File: src/rtl/fetch_if.sv
// Fetch-stage bus bundle: instruction-memory request/response, redirect input
// and the {pc, instr, pred} output toward decode.
interface fetch_if;
  // Handshakes: imem_read/imem_address are held steady until the cycle imem_resp
  // is high, which completes the single outstanding read. Toward decode, an entry
  // moves when out_valid && id_ready on a rising clock edge, unless redirect is high.
  logic        redirect;
  logic [31:0] redirect_pc;
  logic        imem_read;
  logic [31:0] imem_address;
  logic        imem_resp;
  logic [31:0] imem_rdata;
  logic        out_valid;
  logic [31:0] out_pc;
  logic [31:0] out_instr;
  logic        out_pred_taken;
  logic        id_ready;

  modport master (
    input  redirect, redirect_pc, imem_resp, imem_rdata, id_ready,
    output imem_read, imem_address, out_valid, out_pc, out_instr, out_pred_taken
  );

  modport slave (
    output redirect, redirect_pc, imem_resp, imem_rdata, id_ready,
    input  imem_read, imem_address, out_valid, out_pc, out_instr, out_pred_taken
  );
endinterface

File: src/rtl/fetch_stage.sv
// Instruction fetch stage: one outstanding imem read, small FIFO toward decode,
// redirect flush/squash. Optional jal prediction under FETCH_JAL_PREDICT_EN.
module fetch_stage #(
  parameter logic [31:0] RESET_PC = 32'h0000_0060,
  parameter int          DEPTH    = 2
) (
  input  logic    clk,
  input  logic    rst,
  fetch_if.master bus
);
  localparam int            AW      = $clog2(DEPTH);
  localparam logic [AW:0]   CNT_ONE = (AW+1)'(1);
  localparam logic [AW:0]   CNT_MAX = (AW+1)'(DEPTH);
  localparam logic [AW-1:0] PTR_ONE = AW'(1);

  logic [31:0]   pc_q, pc_d;
  logic [31:0]   addr_q, addr_d;
  logic          req_q, req_d;
  logic          drop_q, drop_d;
  logic [AW-1:0] wr_ptr_q, wr_ptr_d;
  logic [AW-1:0] rd_ptr_q, rd_ptr_d;
  logic [AW:0]   count_q, count_d;
  logic [31:0]   fifo_pc_q    [DEPTH];
  logic [31:0]   fifo_pc_d    [DEPTH];
  logic [31:0]   fifo_instr_q [DEPTH];
  logic [31:0]   fifo_instr_d [DEPTH];
  logic          fifo_pred_q  [DEPTH];
  logic          fifo_pred_d  [DEPTH];

  logic        resp_fire, push, pop, pred;
  logic [31:0] next_pc;

`ifdef FETCH_JAL_PREDICT_EN
  logic        is_jal;
  logic [31:0] j_imm;

  always_comb begin
    is_jal  = (bus.imem_rdata[6:0] == 7'b1101111);
    j_imm   = {{11{bus.imem_rdata[31]}}, bus.imem_rdata[31], bus.imem_rdata[19:12],
               bus.imem_rdata[20], bus.imem_rdata[30:21], 1'b0};
    pred    = is_jal;
    next_pc = is_jal ? (addr_q + j_imm) : (pc_q + 32'd4);
  end
`else
  always_comb begin
    pred    = 1'b0;
    next_pc = pc_q + 32'd4;
  end
`endif

  always_comb begin
    resp_fire    = bus.imem_resp && req_q;
    push         = resp_fire && !drop_q && !bus.redirect;
    pop          = (count_q != '0) && bus.id_ready && !bus.redirect;

    pc_d         = pc_q;
    addr_d       = addr_q;
    req_d        = 1'b0;
    drop_d       = drop_q;
    wr_ptr_d     = wr_ptr_q;
    rd_ptr_d     = rd_ptr_q;
    count_d      = count_q;
    fifo_pc_d    = fifo_pc_q;
    fifo_instr_d = fifo_instr_q;
    fifo_pred_d  = fifo_pred_q;

    if (bus.redirect) begin
      wr_ptr_d = '0;
      rd_ptr_d = '0;
      count_d  = '0;
      pc_d     = bus.redirect_pc & 32'hFFFF_FFFC;
    end else begin
      if (push) begin
        fifo_pc_d[wr_ptr_q]    = addr_q;
        fifo_instr_d[wr_ptr_q] = bus.imem_rdata;
        fifo_pred_d[wr_ptr_q]  = pred;
        wr_ptr_d               = wr_ptr_q + PTR_ONE;
        pc_d                   = next_pc;
      end
      if (pop) rd_ptr_d = rd_ptr_q + PTR_ONE;
      case ({push, pop})
        2'b10:   count_d = count_q + CNT_ONE;
        2'b01:   count_d = count_q - CNT_ONE;
        default: count_d = count_q;
      endcase
    end

    // A completing response always consumes the pending squash, even when a
    // fresh redirect lands in the same cycle: that response is the squashed one.
    if (resp_fire)                  drop_d = 1'b0;
    else if (bus.redirect && req_q) drop_d = 1'b1;

    // count_d already includes this cycle's push, so an issued read always has a slot.
    if (req_q && !bus.imem_resp) begin
      req_d = 1'b1;
    end else if (!bus.redirect && (count_d < CNT_MAX)) begin
      req_d  = 1'b1;
      addr_d = pc_d;
    end
  end

  always_ff @(posedge clk or negedge rst) begin
    if (!rst) begin
      pc_q         <= RESET_PC;
      addr_q       <= '0;
      req_q        <= 1'b0;
      drop_q       <= 1'b0;
      wr_ptr_q     <= '0;
      rd_ptr_q     <= '0;
      count_q      <= '0;
      fifo_pc_q    <= '{default: '0};
      fifo_instr_q <= '{default: '0};
      fifo_pred_q  <= '{default: 1'b0};
    end else begin
      pc_q         <= pc_d;
      addr_q       <= addr_d;
      req_q        <= req_d;
      drop_q       <= drop_d;
      wr_ptr_q     <= wr_ptr_d;
      rd_ptr_q     <= rd_ptr_d;
      count_q      <= count_d;
      fifo_pc_q    <= fifo_pc_d;
      fifo_instr_q <= fifo_instr_d;
      fifo_pred_q  <= fifo_pred_d;
    end
  end

  assign bus.imem_read      = req_q;
  assign bus.imem_address   = addr_q;
  assign bus.out_valid      = (count_q != '0);
  assign bus.out_pc         = bus.out_valid ? fifo_pc_q[rd_ptr_q]    : 32'd0;
  assign bus.out_instr      = bus.out_valid ? fifo_instr_q[rd_ptr_q] : 32'd0;
  assign bus.out_pred_taken = bus.out_valid ? fifo_pred_q[rd_ptr_q]  : 1'b0;
endmodule

File: src/flat_wrapper.sv
// flat-port wrapper written by rule: the top's interface ports become plain ports
module fetch_stage_flat 
#(
  parameter logic [31:0] RESET_PC = 32'h0000_0060,
  parameter int          DEPTH    = 2
)
  (clk, rst, bus_redirect, bus_redirect_pc, bus_imem_resp, bus_imem_rdata, bus_id_ready, bus_imem_read, bus_imem_address, bus_out_valid, bus_out_pc, bus_out_instr, bus_out_pred_taken);
  fetch_if bus_i ();
  input  logic clk;
  input  logic rst;
  input wire logic [$bits(bus_i.redirect)-1:0] bus_redirect;
  input wire logic [$bits(bus_i.redirect_pc)-1:0] bus_redirect_pc;
  input wire logic [$bits(bus_i.imem_resp)-1:0] bus_imem_resp;
  input wire logic [$bits(bus_i.imem_rdata)-1:0] bus_imem_rdata;
  input wire logic [$bits(bus_i.id_ready)-1:0] bus_id_ready;
  output wire logic [$bits(bus_i.imem_read)-1:0] bus_imem_read;
  output wire logic [$bits(bus_i.imem_address)-1:0] bus_imem_address;
  output wire logic [$bits(bus_i.out_valid)-1:0] bus_out_valid;
  output wire logic [$bits(bus_i.out_pc)-1:0] bus_out_pc;
  output wire logic [$bits(bus_i.out_instr)-1:0] bus_out_instr;
  output wire logic [$bits(bus_i.out_pred_taken)-1:0] bus_out_pred_taken;
  assign bus_i.redirect = bus_redirect;
  assign bus_i.redirect_pc = bus_redirect_pc;
  assign bus_i.imem_resp = bus_imem_resp;
  assign bus_i.imem_rdata = bus_imem_rdata;
  assign bus_i.id_ready = bus_id_ready;
  assign bus_imem_read = bus_i.imem_read;
  assign bus_imem_address = bus_i.imem_address;
  assign bus_out_valid = bus_i.out_valid;
  assign bus_out_pc = bus_i.out_pc;
  assign bus_out_instr = bus_i.out_instr;
  assign bus_out_pred_taken = bus_i.out_pred_taken;
  fetch_stage #(.RESET_PC(RESET_PC), .DEPTH(DEPTH)) u_core (.clk(clk), .rst(rst), .bus(bus_i));
endmodule
File: config.mk
export PLATFORM = ihp-sg13g2
export DESIGN_NAME = fetch_stage_flat
export DESIGN_NICKNAME = d
export VERILOG_FILES = /design/src/rtl/fetch_if.sv /design/src/rtl/fetch_stage.sv /design/src/flat_wrapper.sv
export SDC_FILE = /design/constraint.sdc
export NUM_CORES = 1
export LEC_CHECK = 0
export BUFFER_PORTS_ARGS = -buffer_cell sg13g2_buf_2
export CORE_ASPECT_RATIO = 1.4
export CORE_MARGIN = 18
export CORE_UTILIZATION = 50
export DETAILED_ROUTE_END_ITERATION = 6
export PLACE_DENSITY = 0.77
export SLEW_MARGIN = 20
export SYNTH_ARGS = -nofsm -noshare
export SYNTH_HDL_FRONTEND = slang
export SYNTH_SLANG_ARGS = --single-unit
File: constraint.sdc
create_clock -name clk -period 1.3 [get_ports clk]
set_input_delay 0.13 -clock clk [delete_from_list [all_inputs] [get_ports clk]]
set_output_delay 0.13 -clock clk [all_outputs]
set_load 0.02 [all_outputs]
==> flow_summary.ini, run 1 <==
[run_status]
status = finished with violations
violations = fanout limit, setup timing

[logic_synthesis]
seq_area_frac_synth_pct = 57.2
ys_types = 31
synth_ff_type = dfrbpq_1
synth_area_leaders = dfrbpq_1 57%, mux2_1 17%, a21oi_1 4.1%, nand2b_1 3.7%, nand2_1 3.6%
synth.most_common_cell = dfrbpq_1
synth_warnings = 1
yosysTopAreaCellShare_pct = 57.2
yosysTopAreaCell = dfrbpq_1
syn_avg_cell_area_sq_um = 20.3
synth_commonest_cells = 200 x dfrbpq_1, 164 x mux2_1, 86 x nand2_1, 77 x a21oi_1, 70 x nand2b_1
syn-cell-area_sq_um = 17100
synth_fp_nets = 912
postSynthCellCount = 843
synth_seq_cells = 200

[cts]
cts_tree = built
cts_inserted_buffers = 49
clock_latency_ps = 380
cts_max_level = 5
cts-root-buf = buf_8
clkSlewWorstSetupHoldPaths_ps = 30
clock_path_buffers = 3
cts.sinks = 200

[sta]
fin_ws_ps = -27.8
maxSlewViolCount = 0
max_freq_mhz = 753
min_period_over_period_pct = 102
tightest_slew_ps = 334
finalHoldViolations = 0
min_period_ps = 1330
fin_hold_ws_ps = 47.5
drv_fanout = 1
rsz0062_at_grt = yes
setup_viol = 6
slew_headroom_pct = 86.7
fin_skew_ps = 12.1

[flow_run]
maxCapViolations = 0

[worst_setup_path]
rrSetupSlack_ps = 0
crit_chain = buf_16 > buf_16 > buf_8 > nand2b_1 > a21oi_2 > buf_8
worstSetupStartpointType = flop
reg2regPathDepth = 8
cp_max_fo = 8
r2r-end = u_core.pc_q[13]
slowest_stage = dfrbpq_2
cp_slowest_stage_delay_ps = 220
cp_num_buf_inv = 4
crit_start = u_core.rd_ptr_q
crit_arrival_ps = 1200
r2r_start = u_core.drop_q
cp.required_ps = 1170
crit_family = buffers and inverters
worst_setup_path_end_kind = primary output
critPathKind = reg -> out

[drt]
drt_iter0_markers = 468
finalWirelength_um = 39100
dr.pass1.iters = 5
vias = 7781
wl_per_cell_um = 31.1
drc = 0
viasPerCell = 6.19
antenna_left = 0

[die]
rows = 57
fp.dieH_um = 255
design.core.area_sq_um = 33600
pin_count = 168
taps = 0
die_area_sq_um = 49100
start_util_pct = 51.0
die_x_um = 192

[layout]
drive_gt1_share_pct = 30.8
nets = 1320
fin_cells = 1258
diodes = 0
syn_to_final_growth_pct = 41.2

[min_path]
holdPathStages = 4
hold_end = u_core.rd_ptr_q
min_path_type = in -> reg
hold_start = bus_id_ready

[power_and_ir_drop]
p_leak_nw = 858
vdd_ir_drop_max_mv = 7.76
power_mw = 20.1
pwr_density_cell_nw_per_um2 = 833

[place]
place_ws_ps = -50.5
dp.cells = 1106
numPortBuffers = 165
place.gp.congestion = 0.506
dpl.hpwl_um = 25900

[grt]
grt_usage_pct = 9.71
grt_overflow = 0
first_global_vias = 7813
grt_max_degree = 17
antenna_found_initial = 0
grt_pass1_wl_um = 55400
layout by cell type (no fill, tap or decap), types with 2 or more instances in the layout:
cell           synthesis  layout
dfrbpq_1             200     194
dfrbpq_2               0       6
nor3_1                16      10
nand2_2                0      10
or2_1                  3       2
and4_1                 3       3
a21o_1                 2       2
a21oi_2                0      40
nand4_1               10      10
buf_2                 16     166
and2_1                 9       9
nand2b_1              70      70
nand3_1               14      14
nor2_1                 9       8
and3_1                 5       5
a221oi_1               7       7
nor2b_1               10      10
inv_1                 24      32
buf_1                 42      90
or4_1                  4       4
nor4_1                 8       2
buf_8                  1      98
buf_16                 0      29
xor2_1                 7       7
nor4_2                 2       8
mux2_1               164     164
a21oi_1               77      37
nor3_2                 0       6
nor2_2                 1       2
dlygate4sd3_1          0      64
buf_4                  3      22
nand2_1               86      76
xnor2_1               17      17
o21ai_1               23      23
a22oi_1                8       8
worst min-delay path, cell delays in order:
cell and delay [ps]:
buf_2 100, nand2_1 50, xor2_1 70, nor2_1 30
worst max-delay path by stage:
stage,to,cells past startpoint
2_1_floorplan,u_core.fifo_pc_q[50],8
3_5_place_dp,u_core.fifo_instr_q[63],7
5_1_grt,bus_out_instr[10],6
6_report,bus_out_instr[10],6
3_3_place_gp,u_core.fifo_instr_q[49],7
4_1_cts,u_core.bus.imem_address[0],9
logic make-up after synthesis:
kind of cell	Yosys count	share of synthesized area, %
AND/OR/NAND/NOR	252	13.1
flip-flops	200	57.2
multiplexers	164	17.4
AO/OA/AOI/OAI	117	6.54
buffers and inverters	86	3.78
XOR/XNOR	24	2.03
layer usage:
layer   up-vias  global-route usage, %  routed length [um]
Metal1     3902                      -                   -
Metal2     3669                   26.1               22800
Metal3      210                   13.9               15000
Metal4        0                      0                1380
Metal5        -                      0                   0
sequential cells by signal, summed over array words and instances (netlist names):
register and flops:
u_core.rd_ptr_q 1, u_core.count_q 2, u_core.drop_q 1, u_core.bus.imem_address 32, u_core.fifo_pred_q 2, u_core.wr_ptr_q 1, u_core.fifo_instr_q 64, u_core.fifo_pc_q 64
u_core.pc_q 32, u_core.bus.imem_read 1
stage by stage:
| step | util (%) | cell area (sq um) | TNS (ps) |
|---|---|---|---|
| floorplan | - | 17200 | -480 |
| global placement | 58.7 | 19700 | -749 |
| detailed placement | 58.7 | 19700 | -1190 |
| CTS | 67.4 | 22600 | -142 |
| global route | 72.0 | 24200 | -4810 |
| finish | 72.0 | 24200 | -45.9 |
area by class of cell:
cell class / count / area (sq um)
Timing Repair Buffer: 419 / 5640
Sequential cell: 200 / 9810
Fill cell: 1288 / 9430
Clock buffer: 50 / 1510
Inverter: 24 / 131
Multi-Input combinational cell: 557 / 7050
Clock inverter: 8 / 43.5
repair_timing:
action                                 CTS  global route
pin swaps                               11            67
endpoints found under the hold margin   95             2
setup endpoints to repair              129           119
setup buffers                            4            26
hold buffers                            63             1
resized for setup                       56           144
where the power goes:
group | total, mW | switching (mW) | internal, mW
combinational | 3.14 | 1.32 | 1.82
sequential | 11.4 | 0.756 | 10.6
clock | 5.59 | 1.91 | 3.68
No activity file was read; power rests on OpenSTA's default activity.
==> run 2: changes to the inputs <==
Settings changed: SKIP_LAST_GASP set to 1.
==> flow_summary.ini, run 2 (same netlist as run 1, synthesis figures left out) <==
[run_status]
status = finished with violations
violations = fanout limit, setup timing

[power_and_ir_drop]
pwr_density_cell_nw_per_um2 = 833
p_leak_nw = 859
vdd_ir_drop_max_mv = 8.88
power_mw = 20.1

[drt]
drc = 0
finalWirelength_um = 38200
drt_iter0_markers = 466
wl_metal4_um = 1200
wl_per_cell_um = 30.4
antenna_left = 0
metal2Wirelength_um = 22200
dr.pass1.iters = 5
viasPerCell = 6.18
vias = 7770
wl_metal3_um = 14800

[cts]
clock_path_buffers = 3
cts_max_level = 5
cts_inserted_buffers = 49
clock_latency_ps = 380
cts.sinks = 200
cts-root-buf = buf_8
clkSlewWorstSetupHoldPaths_ps = 30
cts_tree = built

[layout]
final_util_pct = 71.7
reg.largest.list = u_core.fifo_instr_q: 64 flops, u_core.fifo_pc_q: 64 flops
drive_gt1_share_pct = 30.6
syn_to_final_growth_pct = 40.7
diodes = 0
layout_commonest_cell = dfrbpq_1
nets = 1319
final_cell_mix = 194 x dfrbpq_1, 168 x buf_2, 164 x mux2_1

[sta]
drv_fanout = 1
slew_headroom_pct = 86.4
finalHoldViolations = 0
tns_ps = -96.8
max_freq_mhz = 754
rsz0062_at_grt = yes
tightest_slew_ps = 340
min_period_ps = 1330
fin_ws_ps = -26.9
fin_skew_ps = 9.27
setup_viol = 7
min_period_over_period_pct = 102
maxSlewViolCount = 0

[die]
rows = 57
fp.dieH_um = 255
design.core.area_sq_um = 33600
taps = 0
pin_count = 168
die_area_sq_um = 49100
die_x_um = 192
start_util_pct = 51.0

[worst_setup_path]
cp_num_buf_inv = 1
worst_setup_path_end_kind = flop
cp_slowest_stage_delay_ps = 250
slowest_stage = or4_1
crit_arrival_ps = 1580
cp.required_ps = 1550
cp_max_fo = 4
worstSetupStartpointType = flop
crit_family = simple AND/OR/NAND/NOR gates
crit_chain = nand4_1 > buf_1 > or4_1 > nor4_2 > xor2_1 > mux2_1
critPathKind = reg -> reg

[grt]
antenna_found_initial = 0
grt_overflow = 0
grt_pass1_wl_um = 55300
first_global_vias = 7786
grt_usage_pct = 9.68
grt_max_degree = 17

[place]
dpl.hpwl_um = 25900
place.gp.congestion = 0.506
numPortBuffers = 165

[flow_run]
maxCapViolations = 0

[min_path]
min_path_type = in -> reg
## run 2: layout make-up
class | instances | area (sq um)
multi-input cells | 557 | 7030
flip-flops and latches | 200 | 9810
clock inverters | 8 | 43.5
repair buffers | 418 | 5580
inverters | 24 | 131
fillers | 1298 | 9510
clock buffers | 50 | 1510
## run 2: metrics by stage
stage	instance area (sq um)	cells	setup WS, ps	hold WS, ps
3_5_place_dp	19700	1106	-50.5	270
6_report	24100	1257	-26.9	42.1
2_1_floorplan	17200	843	-7.03	202
4_1_cts	22600	1231	-41.9	7.05
5_1_grt	24100	1257	-101	28.5
3_3_place_gp	19700	1106	-43.1	265
## run 2: final timing paths
check / to / from / slack (ps) / cells past startpoint
setup reg to reg: u_core.bus.imem_address[20] / u_core.pc_q[15] / -30 / 6
setup / recovery: u_core.bus.imem_address[20] / u_core.pc_q[15] / -30 / 6
hold reg to reg: u_core.pc_q[1] / u_core.pc_q[1] / 280 / 1
min in group asynchronous: u_core.fifo_pc_q[12] / rst / 390 / 3
max in group asynchronous: u_core.rd_ptr_q / rst / 420 / 5
hold / removal: u_core.rd_ptr_q / bus_id_ready / 40 / 4
## run 2: layer usage
layer	GRT usage (%)	part of all wire, %
Metal5	0	0
Metal4	0	3.2
Metal2	26.0	58
Metal3	13.9	39
## run 2: repair_timing
action | in CTS | in global routing
hold buffers | 63 | 1
resized for setup | 51 | 140
setup buffers | 4 | 26
endpoints found under the setup margin | 129 | 119
pin swaps | 9 | 71
endpoints found under the hold margin | 95 | 2
## run 2: worst min-delay path: stages
cell and delay (ps):
buf_2 90, nand2_1 50, xor2_1 70, nor2_1 30
## run 2: power by group
part           internal [mW]  switching [mW]
clock                   3.68            1.89
sequential              10.6           0.739
combinational           1.80            1.30
==> run 3: changes to the inputs <==
Settings changed: GPL_TIMING_DRIVEN set to 0.
==> flow_summary.ini, run 3 (same netlist as run 1, synthesis figures left out) <==
[run_status]
status = finished with violations
violations = fanout limit, setup timing

[sta]
fin_skew_ps = 13.3
rsz0062_at_grt = yes
tightest_slew_ps = 353
min_period_ps = 1520
max_freq_mhz = 656
maxSlewViolCount = 0
slew_headroom_pct = 85.9
drv_fanout = 1
finalHoldViolations = 0
setup_viol = 243
min_period_over_period_pct = 117
fin_ws_ps = -224

[layout]
syn_to_final_growth_pct = 60.0
final_cell_mix = 189 x dfrbpq_1, 164 x mux2_1, 141 x buf_2
reg.largest.list = u_core.fifo_instr_q: 64 flops, u_core.fifo_pc_q: 64 flops
nets = 1372
drive_gt1_share_pct = 37.6
diodes = 0
fin_cells = 1310
fin_area_sq_um = 27400
layout_commonest_cell = dfrbpq_1

[grt]
first_global_vias = 8501
grtUsagemetal3_pct = 16.5
grt_overflow = 0
grt_pass1_wl_um = 67800
grt-busiest-layer = Metal2
grt_usage_pct = 12.4
antenna_found_initial = 0
grt_use_metal2_pct = 34.2
grt_use_metal4_pct = 0.570
grt_max_degree = 17

[place]
placed_area_sq_um = 19300
dpl.hpwl_um = 30000
dp.cells = 1091
numPortBuffers = 164
place_ws_ps = -1200
place.gp.congestion = 0.509

[power_and_ir_drop]
p_leak_nw = 772
pwr_density_cell_nw_per_um2 = 769
p_clk_share_pct = 26.9
pwr-share-comb_pct = 18.5
intPower_mw = 16.6
p_switching_mw = 4.48
vdd_ir_drop_max_mv = 16.1
p_sw_share_pct = 21.3
seqPwrFrac_pct = 54.6

[worst_setup_path]
r2r_start = u_core.pc_q[12]
worstSetupStartpointType = flop
reg2regPathDepth = 10
worst_setup_path_end_kind = flop
crit_arrival_ps = 1770
crit_start = u_core.pc_q[12]
cp_slowest_stage_delay_ps = 190
rrSetupSlack_ps = -220
slowest_stage = dfrbpq_2
cp_max_fo = 4
r2r-end = u_core.pc_q[26]
critPathKind = reg -> reg
crit_chain = nand4_1 > buf_1 > buf_2 > nor4_2 > buf_2 > buf_8 > nand4_1 > buf_4 > o21ai_1 > a22oi_1
cp.required_ps = 1540

[min_path]
min_path_type = in -> reg
hold_start = bus_id_ready
holdPathStages = 4
hold_end = u_core.rd_ptr_q

[drt]
finalWirelength_um = 53200
dr.pass1.iters = 5
viasPerCell = 6.84
drt_iter0_markers = 807
vias = 8955
antenna_left = 0
drc = 0
wl_per_cell_um = 40.6

[cts]
cts_max_level = 5
cts-root-buf = buf_8
cts.sinks = 200
cts_inserted_buffers = 49
clkSlewWorstSetupHoldPaths_ps = 30
cts_tree = built
clock_path_buffers = 3
clock_latency_ps = 380

[die]
design.core.area_sq_um = 33600
rows = 57
die_x_um = 192
taps = 0
pin_count = 168
die_area_sq_um = 49100
start_util_pct = 51.0
fp.dieH_um = 255

[flow_run]
maxCapViolations = 0
-- run 3: layout make-up --
class | instances | area, sq um
Inverter | 24 | 132
Clock inverter | 8 | 43.5
Clock buffer | 50 | 1510
Sequential cell | 200 | 9820
Fill cell | 987 | 6200
Multi-Input combinational cell | 557 | 7290
Buffer | 47 | 1280
Timing Repair Buffer | 424 | 7340
-- run 3: how the worst max path moves through the flow --
stage / endpoint / slack (ps) / depth (start not counted)
global placement: u_core.fifo_instr_q[57] / -1490 / 1
global route: u_core.bus.imem_address[26] / -320 / 10
floorplan: u_core.fifo_pc_q[50] / -7 / 8
CTS: u_core.fifo_instr_q[32] / -160 / 11
detailed placement: u_core.fifo_pc_q[58] / -1200 / 12
finish: u_core.pc_q[26] / -220 / 10
-- run 3: through the flow --
step | TNS [ps] | total power [mW] | util [%] | hold slack [ps]
after floorplan | -480 | 12.9 | - | 202
after global placement | -331310 | 13.7 | 55.7 | 265
after detailed placement | -168570 | 13.9 | 57.5 | 268
after CTS | -19870 | 20.1 | 75.1 | 19.8
after global routing | -44470 | 21.7 | 81.5 | 29.5
final | -28340 | 21.1 | 81.5 | 44.7
-- run 3: layer usage --
layer / wire (um) / share of wire, % / vias up
Metal1: - / - / 4020
Metal2: 29200 / 55 / 4429
Metal3: 18800 / 35 / 502
Metal4: 5120 / 9.6 / 4
Metal5: 13 / 0.024 / -
-- run 3: worst max-delay path, delay by kind of cell, from the launching register on --
kind / cells / cell delay, ps
AOI/OAI and AO/OA: 2 / 290
buffers and inverters: 5 / 560
DFF: 1 / 190
and+or+nand+nor: 3 / 350
-- run 3: power groups by stage --
stage               clock [mW]  sequential [mW]  combinational, mW
global route              5.95             11.6               4.12
CTS                       5.56             11.3               3.19
global placement             0             11.4               2.35
detailed placement           0             11.4               2.51
floorplan                    0             11.3               1.61
finish                    5.67             11.5               3.89
-- run 3: timing repair --
item	4_1_cts	5_1_grt
endpoints found under the hold margin	95	0
hold buffers	63	0
pin swaps	74	91
setup buffers	78	48
resized for setup	337	209
endpoints found under the setup margin	257	259
